### config.mk
export PLATFORM = ihp-sg13g2
export DESIGN_NAME = parallel_shiftregister
export DESIGN_NICKNAME = d
export VERILOG_FILES = /design/src/rtl/parallel_shiftregister.sv
export SDC_FILE = /design/constraint.sdc
export NUM_CORES = 1
export LEC_CHECK = 0
export ABC_AREA = 1
export BUFFER_PORTS_ARGS = -buffer_cell sg13g2_buf_2
export CORE_AREA = 18 18 81 84
export DETAILED_ROUTE_END_ITERATION = 10
export DIE_AREA = 0 0 99 102
export PLACE_DENSITY = 0.33
export SLEW_MARGIN = 20
export SYNTH_ARGS = -nofsm -noshare
export SYNTH_HDL_FRONTEND = slang
export SYNTH_SLANG_ARGS = --single-unit
export TNS_END_PERCENT = 100
### constraint.sdc
create_clock -name clk -period 1.02 [get_ports clk]
set_clock_uncertainty 0.05 [all_clocks]
set_input_delay 0.102 -clock clk [delete_from_list [all_inputs] [get_ports clk]]
set_output_delay 0.102 -clock clk [all_outputs]
set_load 0.1 [all_outputs]
### src/rtl/parallel_shiftregister.sv
// ============================================================================
// parallel_shiftregister : PISO serializer plus PIPO holding register
// Rev 1.0 : initial release
// ============================================================================
`default_nettype none

module parallel_shiftregister #(
    parameter int   WIDTH     = 4,
    parameter bit   MSB_FIRST = 1'b1,
    parameter logic FILL_BIT  = 1'b0
) (
    input  logic             clk,
    input  logic             rst,
    input  logic [WIDTH-1:0] pin,
    input  logic             en,
    output logic             sout_piso,
    output logic [WIDTH-1:0] pout
);

    localparam int               CNT_W   = $clog2(WIDTH + 1);
    localparam logic [CNT_W-1:0] CNT_MAX = CNT_W'(WIDTH);

    logic [WIDTH-1:0] shreg_q, shreg_d;
    logic [WIDTH-1:0] pout_q, pout_d;
    logic [CNT_W-1:0] count_q, count_d;
    logic [WIDTH-1:0] shifted;

    generate
        if (MSB_FIRST) begin : g_msb_first
            assign shifted   = {shreg_q[WIDTH-2:0], FILL_BIT};
            assign sout_piso = shreg_q[WIDTH-1];
        end else begin : g_lsb_first
            assign shifted   = {FILL_BIT, shreg_q[WIDTH-1:1]};
            assign sout_piso = shreg_q[0];
        end
    endgenerate

    // Load wins over shift every cycle; count saturates once the word is drained.
    always_comb begin
        shreg_d = shreg_q;
        pout_d  = pout_q;
        count_d = count_q;
        if (en) begin
            shreg_d = pin;
            pout_d  = pin;
            count_d = '0;
        end else begin
            shreg_d = shifted;
            if (count_q != CNT_MAX) begin
                count_d = count_q + 1'b1;
            end
        end
    end

    always_ff @(posedge clk or negedge rst) begin
        if (!rst) begin
            shreg_q <= '0;
            pout_q  <= '0;
            count_q <= '0;
        end else begin
            shreg_q <= shreg_d;
            pout_q  <= pout_d;
            count_q <= count_d;
        end
    end

    assign pout = pout_q;

    a_count_bound : assert property (@(posedge clk) disable iff (!rst) count_q <= CNT_MAX);

endmodule

`default_nettype wire

==> results.md, run 1 <==
* Status: finished, final reports clean
* Syn avg cell area at around 19 um^2
* Fin. Hold Viols at 0
* Via density at between 4 and 5
* WL Metal4 at 0 um
* Final layout net count at around 50
* Dpl ws at between 0.4 and 0.5 ns
* Hold slack at approximately 0.056 ns
* Setup Fix Bufs, Post-CTS at 0
* Cell Rows at 17
* Origin of the critical flop-to-flop path: pout[3]
* CTS Buf Count at 3
* Total leakage power at ~210 nW
* Initial core utilization at between 10% and 20%
* Worst Path Required at slightly below 0.9 ns
* Mapped Nets at 35
* # Taps at 0
* CP Launch Type: flip-flop
* Gpl congestion at 0.4591
* Total Power at ~670 uW
* Post-DR wirelength/cell at approximately 24 um
* Arr. time, crit path at 0.56 ns
* Reg2reg path depth at 2
* FF-to-FF setup slack at between 0.5 and 0.6 ns
* Detailed Route Iter0 Violations at 7
* Placed insts at 39
* Overall Global Routing Usage at around 1.6%
* Placed instance area at around 640 um^2
* Worst setup path class: reg2out
* Max VDD drop at roughly 2600 uV
* Fmax achieved at roughly 1400 MHz
* Metal3 WL at 542 um
* Slew Limit Fails at 0
* I/O pins at 12
* Die Wd at between 90 and 100 um
* P&R area growth vs syn at 23.57%
* Slew @ Worst Pin at 0.2167 ns
* Die ar. at approximately 10000 um^2
* CTS tree: built
* Total gr overflow at 0
* RSZ-0062 raised after global routing: no
* Max-cap violation count at 0
* Crit path cell chain: buf_2
* Mapped Area at between 500 and 600 um^2
* Period Utilization, post-route at a little over two thirds
* Origin of the worst setup path: pout[3]
* DIE HEIGHT at just over 100 um
* Layout cell share with drive strength beyond 1 at between 30% and 40%
* Synthesized instance count at 28
* Hpwl dp at around 800 um
* Worst path max stage delay at about 0.22 ns
* Slew headroom at slightly above 90%
* R2R Path End: pout[3]
* Slowest library cell on the worst path: buf_2
* Crit-path max FO at 2
* Post-route non-filler standard cell count at between 40 and 50
* Bufs on Longest Clock Path at 2
* H-Tree Depth at 1
* CTS root buf: buf_2
* Max-fanout violation count at 0
* Clock sinks at 8
* Routed Antenna Nets at 0
* Cell count along the critical path at 1
* Number of global-route vias before repair at roughly 240
* Global-route wire length before repair at 1.562 mm
* Fin area at between 600 and 700 um^2
* Final Core Density at ~17%
* CP Capture Type: output pin
* IO buf count at 11
* Vias at slightly below 200
* Post-synth top cells: 18 x nand2_1, 8 x dfrbpq_1, 1 x inv_1, 1 x inv_4
* Cell taking the most area after synthesis: dfrbpq_1
* Final min period at slightly above 0.7 ns
* DRC at 0
* Hold Buf Count CTS at 0
* Cell with the most instances after synthesis: nand2_1
* Hold Path Class: in2reg
* Main synth FF type: dfrbpq_1
* Clock-pin transition on the worst setup and hold timing paths at around 0.05 ns
* Core area at 4010 um^2
* Final setup TNS at 0 ns
* Endpoints failing setup at 0
* Routed WL at between 1 and 1.5 mm
* Cell variety after synth at 4
* Synth warn at 1
* Top cells by area, synth: dfrbpq_1 73%, nand2_1 24%, inv_4 2.0%
* TritonRoute pass-1 iters at 2
* CTS-repair resized insts at 0
* Register area share after synthesis at between 70% and 80%
* Diodes inserted at 0
* WL Metal2 at 486 um
* Power per cell area at a little over 1000 nW/um^2
* Top-area cell type share of the netlist area at 72.73%
* CP delay by family, top: buffers and inverters
* Clock latency on the worst-skew pair at about 0.15 ns
* Worst Setup EP: pout[3]
* Number of synthesized register bits at 8
* Setup ws final at between 0.3 and 0.4 ns
* Buffer and inverter count on the worst path at 1
* Largest net degree at the start of global routing at 9
* Antenna violations before repair at 0
-- routing by layer --
| metal | track usage, % | vias to the layer above | part of all wire, % |
|---|---|---|---|
| Metal5 | 0 | - | 0 |
| Metal4 | 0 | 0 | 0 |
| Metal1 | - | 119 | - |
| Metal2 | 3.244 | 80 | 47 |
| Metal3 | 3.307 | 0 | 53 |
-- worst register-to-register path, stage by stage, from the launching register on --
cell      delay (ns)
dfrbpq_1        0.19
nand2_1         0.06
nand2_1         0.03
-- flip-flops by register name, indices dropped and copies added, names as in the netlist --
name	flops
shreg_q	4
pout	4
-- cell usage in the layout (no fill, tap or decap), drive strengths merged --
cell,netlist,final
inv,2,2
nand2,18,18
buf,0,14
dfrbpq,8,8
-- cells by family after synthesis --
family	Yosys count	synth area share [%]
and+or+nand+nor	18	24.24
DFF	8	72.73
buffers and inverters	2	3.030
-- report_power, final --
group / total, mW / switching [mW] / internal (mW)
combinational: 0.100 / 0.0786 / 0.0214
clock: 0.123 / 0.0644 / 0.0581
sequential: 0.452 / 0.00530 / 0.447
total: 0.674 / 0.148 / 0.526
-- worst min path at each step --
| stage | start | end | slack (ns) | depth (start not counted) |
|---|---|---|---|---|
| finish | pin[0] | shreg_q[0] | 0.06 | 3 |
| CTS | pin[0] | shreg_q[0] | 0.05 | 3 |
| global route | pin[0] | shreg_q[0] | 0.06 | 3 |
| floorplan | en | shreg_q[0] | 0.14 | 2 |
| detailed placement | shreg_q[2] | shreg_q[3] | 0.21 | 2 |
| global placement | shreg_q[1] | shreg_q[2] | 0.21 | 2 |
-- layout make-up --
cell class / count / area (um^2)
flip-flops and latches: 8 / 391.9
inverters: 2 / 16.33
clock buffers: 3 / 27.22
multi-input cells: 18 / 130.6
repair buffers: 11 / 99.79
fillers: 305 / 3344
Note: power is estimated with default switching activity, not from simulation.
==> run 2: changes to the inputs <==
- clock period: 1.02 -> 0.8 ns (I/O delays scaled with it)
==> run 2 against run 1 <==
  * Global-route usage hardly changed
  * Highest routed layer unchanged
  * Design area unchanged
  * Hold slack lost 0.019 ns
  * Total power up 28%
  * Via count rose by 2.5%
  * Routed wire length fell by 0.58%
  * Utilization did not move
  * Final cell count is the same
  * Non-clock buffer count stayed put
  * Critical endpoint unchanged
  * Clock power is 28% higher
  * Clock-buffer cell count stayed put
  * Sequential power is 27% higher
==> results.md, run 2 (synthesized netlist as in run 1, its figures left out) <==
* Status: finished, final reports clean (unchanged)
* Core area at 4010 um^2 (unchanged)
* Number of global-route vias before repair at 252 (was 237)
* Hold Buf Count CTS at 0 (unchanged)
* Routed Antenna Nets at 0 (unchanged)
* Hold Path Class: in2reg (unchanged)
* Placed insts at 39 (unchanged)
* Global Route Metal4 Usage at 0% (unchanged)
* Origin of the critical flop-to-flop path: pout[3] (unchanged)
* Layout cell share with drive strength beyond 1 at 35.71% (unchanged)
* I/O pins at 12 (unchanged)
* Fmax achieved at around 1500 MHz
* CTS-repair resized insts at 0 (unchanged)
* Routed WL at 1.022 mm (was 1.028 mm)
* Diodes inserted at 0 (unchanged)
* FF-to-FF setup slack at 0.36 ns (was 0.58 ns)
* Total leakage power at 207.2 nW (was 208.7 nW)
* CTS root buf: buf_2 (unchanged)
* P&R area growth vs syn at 23.57% (unchanged)
* CP Launch Type: flip-flop (unchanged)
* RSZ-0062 raised after global routing: no (unchanged)
* Arr. time, crit path at 0.56 ns (about the same)
* Max VDD drop at 3924 uV (was 2556 uV)
* Reg2reg path depth at 2 (unchanged)
* Via density at 4.857 (was 4.738)
* CTS tree: built (unchanged)
* Cell Rows at 17 (unchanged)
* Power per cell area at 1292 nW/um^2 (was 1013 nW/um^2)
* Final layout net count at 51 (unchanged)
* Slew @ Worst Pin at 0.2167 ns (about the same)
* Slew headroom at 91.36% (unchanged)
* CP delay by family, top: buffers and inverters (unchanged)
* Cell count along the critical path at 1 (unchanged)
* Max-cap violation count at 0 (unchanged)
* Fin. Hold Viols at 0 (unchanged)
* Total gr overflow at 0 (unchanged)
* DRC at 0 (unchanged)
* Worst Path Required at 0.67 ns (was 0.87 ns)
* Max-fanout violation count at 0 (unchanged)
* Final min period at approximately 0.69 ns
* Antenna violations before repair at 0 (unchanged)
* Initial core utilization at 13.44% (unchanged)
* Final Core Density at 16.61% (unchanged)
* Crit-path max FO at 2 (unchanged)
* Bufs on Longest Clock Path at 2 (unchanged)
* Die Wd at 99 um (unchanged)
* Gpl congestion at 0.4590 (was 0.4591)
* GR Layer Usage Metal3 at 3.382% (was 3.307%)
* Slowest library cell on the worst path: buf_2 (unchanged)
* IO buf count at 11 (unchanged)
* Most common cell after layout, fill and taps aside: nand2_1 (unchanged)
* Clock latency on the worst-skew pair at 0.15 ns (about the same)
* Largest net degree at the start of global routing at 9 (unchanged)
* Filler cells at 312 (was 305)
* GRT busiest layer: Metal3 (unchanged)
* TritonRoute pass-1 iters at 3 (was 2)
* Commonest non-fill, non-tap cells in the layout: 18 x nand2_1, 14 x buf_2, 8 x dfrbpq_1 (unchanged)
* CTS Buf Count at 3 (unchanged)
* Buffer and inverter count on the worst path at 1 (unchanged)
* Post-route non-filler standard cell count at 42 (unchanged)
* Overall Global Routing Usage at 1.690% (was 1.648%)
* CP Capture Type: output pin (unchanged)
* Crit path cell chain: buf_2 (unchanged)
* Vias at 204 (was 199)
* Period Utilization, post-route at between 80% and 90%
* Slew Limit Fails at 0 (unchanged)
* Worst setup path class: reg2out (unchanged)
* # Taps at 0 (unchanged)
* H-Tree Depth at 1 (unchanged)
* R2R Path End: pout[3] (unchanged)
* Metal2 GRT Util at 3.338% (was 3.244%)
* Endpoints failing setup at 0 (unchanged)
* Worst path max stage delay at 0.22 ns (about the same)
* Global-route wire length before repair at 1.627 mm (was 1.562 mm)
* Clock sinks at 8 (unchanged)
* Origin of the worst setup path: pout[3] (unchanged)
* Setup Fix Bufs, Post-CTS at 0 (unchanged)
* Worst Setup EP: pout[3] (unchanged)
* Die ar. at 10100 um^2 (unchanged)
* Clock-pin transition on the worst setup and hold timing paths at 0.05 ns (about the same)
* Final setup TNS at 0 ns (unchanged)
* DIE HEIGHT at 102 um (unchanged)
* Detailed Route Iter0 Violations at 9 (was 7)
* Hpwl dp at 780.8 um (was 778.5 um)
* Post-DR wirelength/cell at 24.33 um (was 24.48 um)
-- run 2: cell counts in the layout (fill, tap and decap cells not counted) --
No cell type changed its count.
-- run 2: power by group --
part	switching [mW]	internal [mW]
Clock	0.0831	0.0741
Combinational	0.100	0.0273
Sequential	0.00671	0.569
-- run 2: per-layer routing --
layer / part of all wire [%] / routed length [um]
Metal3: 51 / 523
Metal2: 49 / 498
Metal5: 0 / 0
Metal4: 0 / 0
-- run 2: cell type report --
type,count,area (um^2),share of cell area [%]
Sequential cell,8,391.9,58.86
Multi-Input combinational cell,18,130.6,19.62
Timing Repair Buffer,11,99.79,14.99
Clock buffer,3,27.22,4.087
Inverter,2,16.33,2.452
-- run 2: worst min-delay path by stage --
stage	start	end	slack [ns]	cells after the start
4_1_cts	pin[0]	shreg_q[0]	0.04	3
2_1_floorplan	en	shreg_q[0]	0.12	2
5_1_grt	pin[0]	shreg_q[0]	0.04	3
6_report	pin[0]	shreg_q[0]	0.04	3
3_3_place_gp	pin[0]	shreg_q[0]	0.20	3
3_5_place_dp	pin[0]	shreg_q[0]	0.20	3
-- run 2: stage by stage --
stage / setup WS (ns) / hold slack (ns) / power, mW / area [um^2]
after detailed placement: 0.2738 / 0.2009 / 0.7129 / 638.7
after CTS: 0.09426 / 0.03680 / 0.8688 / 665.9
after floorplan: 0.04415 / 0.1215 / 0.6736 / 538.9
final: 0.1110 / 0.03759 / 0.8606 / 665.9
after global placement: 0.2787 / 0.2022 / 0.7136 / 638.7
after global routing: 0.07108 / 0.03905 / 0.8901 / 665.9
==> run 3: changes to the inputs <==
- CTS_BUF_LIST: not set -> sg13g2_buf_16
- GPL_TIMING_DRIVEN: not set -> 0
- PLACE_DENSITY: 0.33 -> not set
==> run 3 against run 2 <==
  * First-iteration DRC count grew 56%
  * Setup slack gained 0.048 ns
  * Die area unchanged
  * Clock-buffer cell count is the same
  * Critical endpoint unchanged
==> results.md, run 3 (synthesized netlist as in run 1, its figures left out) <==
* Status: finished, final reports clean (unchanged)
* Bufs on Longest Clock Path at 2 (unchanged)
* Setup ws final at 0.1586 ns (was 0.1110 ns)
* CTS tree: built (unchanged)
* Final min period at 0.6414 ns (was 0.6890 ns)
* WL Metal2 at 475 um (was 498 um)
* Internal power component at 1.144 mW (was 670.5 uW)
* Worst Path Required at 0.67 ns (about the same)
* Number of global-route vias before repair at 231 (was 252)
* Worst setup path class: reg2out (unchanged)
* Clock sinks at 8 (unchanged)
* Die Wd at 99 um (unchanged)
* Antenna violations before repair at 0 (unchanged)
* Fmax achieved at 1559 MHz (was 1451 MHz)
* RSZ-0062 raised after global routing: no (unchanged)
* Core area at 4010 um^2 (unchanged)
* Via density at 4.667 (was 4.857)
* Placed insts at 39 (unchanged)
* Hold Path Class: in2reg (unchanged)
* CTS Buf Count at 3 (unchanged)
* Crit-path max FO at 2 (unchanged)
* Final setup TNS at 0 ns (unchanged)
* Slowest library cell on the worst path: buf_2 (unchanged)
* Endpoints failing setup at 0 (unchanged)
* Global-route wire length before repair at 1.454 mm (was 1.627 mm)
* Initial core utilization at 13.44% (unchanged)
* Most common cell after layout, fill and taps aside: nand2_1 (unchanged)
* Max-cap violation count at 0 (unchanged)
* DRC at 0 (unchanged)
* Overall Global Routing Usage at 1.544% (was 1.690%)
* Routed Antenna Nets at 0 (unchanged)
* TritonRoute pass-1 iters at 2 (was 3)
* Vias at 196 (was 204)
* Worst path max stage delay at 0.22 ns (about the same)
* CTS root buf: buf_16 (was buf_2)
* Layout cell share with drive strength beyond 1 at 35.71% (unchanged)
* Routed WL at 926 um (was 1.022 mm)
* Filler cells at 289 (was 312)
* Gate power share at 9.2% (was 14.8%)
* Dpl ws at 0.2765 ns (was 0.2738 ns)
* Fin. Hold Viols at 0 (unchanged)
* Switching share of power at 17.20% (was 22.06%)
* Buffer and inverter count on the worst path at 1 (unchanged)
* Switching power at 237.8 uW (was 189.9 uW)
* Final Core Density at 19.32% (was 16.61%)
* P&R area growth vs syn at 43.77% (was 23.57%)
* H-Tree Depth at 1 (unchanged)
* Crit path cell chain: buf_2 (unchanged)
* WL Metal4 at 0 um (unchanged)
* Fin area at 774.7 um^2 (was 665.9 um^2)
* DIE HEIGHT at 102 um (unchanged)
* Placed instance area at 638.7 um^2 (unchanged)
* IO buf count at 11 (unchanged)
* Gpl congestion at 0.4630 (was 0.4590)
* CP Launch Type: flip-flop (unchanged)
* Multi-input logic area at 130.6 um^2 (unchanged)
* Hold slack at 0.08222 ns (was 0.03759 ns)
* Max-fanout violation count at 0 (unchanged)
* Total Power at 1.382 mW (was 860.6 uW)
* CP delay by family, top: buffers and inverters (unchanged)
* I/O pins at 12 (unchanged)
* CP Capture Type: output pin (unchanged)
* Clock-pin transition on the worst setup and hold timing paths at 0.02 ns (was 0.05 ns)
* Total gr overflow at 0 (unchanged)
* Slew @ Worst Pin at 0.2170 ns (was 0.2167 ns)
* Total leakage power at 207.2 nW (about the same)
* Post-route non-filler standard cell count at 42 (unchanged)
* Power per cell area at 1784 nW/um^2 (was 1292 nW/um^2)
* Detailed Route Iter0 Violations at 14 (was 9)
* Slew headroom at 91.34% (was 91.36%)
* # Taps at 0 (unchanged)
* Final layout net count at 51 (unchanged)
* Max VDD drop at 4658 uV (was 3924 uV)
* Post-DR wirelength/cell at 22.05 um (was 24.33 um)
* Slew Limit Fails at 0 (unchanged)
* Die ar. at 10100 um^2 (unchanged)
* Diodes inserted at 0 (unchanged)
* Setup Fix Bufs, Post-CTS at 0 (unchanged)
* Storage element area at 391.9 um^2 (unchanged)
* Period Utilization, post-route at 80.17% (was 86.12%)
* Commonest non-fill, non-tap cells in the layout: 18 x nand2_1, 11 x buf_2, 8 x dfrbpq_1 (was 18 x nand2_1, 14 x buf_2, 8 x dfrbpq_1)
* CTS-repair resized insts at 0 (unchanged)
* Cell Rows at 17 (unchanged)
* Metal3 WL at 451 um (was 523 um)
* Clock share of power at 48.9% (was 18.3%)
* Sequential Power Share at 41.9% (was 66.9%)
* Largest net degree at the start of global routing at 9 (unchanged)
* Arr. time, crit path at 0.51 ns (was 0.56 ns)
* Clock latency on the worst-skew pair at 0.12 ns (was 0.15 ns)
* Hold Buf Count CTS at 0 (unchanged)
run 3: cell types whose count changed in the layout (fill, tap and decap cells not counted):
cell / before / now
buf_16: 0 / 3
buf_2: 14 / 11
run 3: worst paths after layout:
kind / from / endpoint / slack [ns] / cells past startpoint
worst max-delay path: pout[3] / pout[3] / 0.16 / 1
max in group asynchronous: rst / pout[2] / 0.51 / 1
worst min-delay path: pin[0] / shreg_q[0] / 0.08 / 3
min in group asynchronous: rst / shreg_q[0] / 0.17 / 1
worst min register to register: shreg_q[0] / shreg_q[1] / 0.22 / 2
worst max register to register: pout[2] / pout[2] / 0.37 / 2
run 3: power groups by stage:
| stage | Sequential (mW) | Clock (mW) | Combinational, mW |
|---|---|---|---|
| 6_report | 0.580 | 0.675 | 0.127 |
| 5_1_grt | 0.583 | 0.702 | 0.136 |
| 4_1_cts | 0.580 | 0.682 | 0.130 |
| 3_5_place_dp | 0.583 | 0 | 0.130 |
| 3_3_place_gp | 0.583 | 0 | 0.128 |
| 2_1_floorplan | 0.657 | 0 | 0.0164 |
run 3: layout make-up:
cell class              instances  share of cell area [%]
repair buffers                 11                   12.88
flip-flops and latches          8                   50.59
clock buffers                   3                   17.56
multi-input cells              18                   16.86
inverters                       2                   2.108
run 3: per-layer routing:
| layer | GRT usage, % | vias up | part of all wire, % |
|---|---|---|---|
| Metal4 | 0 | 0 | 0 |
| Metal1 | - | 122 | - |
| Metal5 | 0 | - | 0 |
| Metal3 | 2.936 | 0 | 49 |
| Metal2 | 3.244 | 74 | 51 |
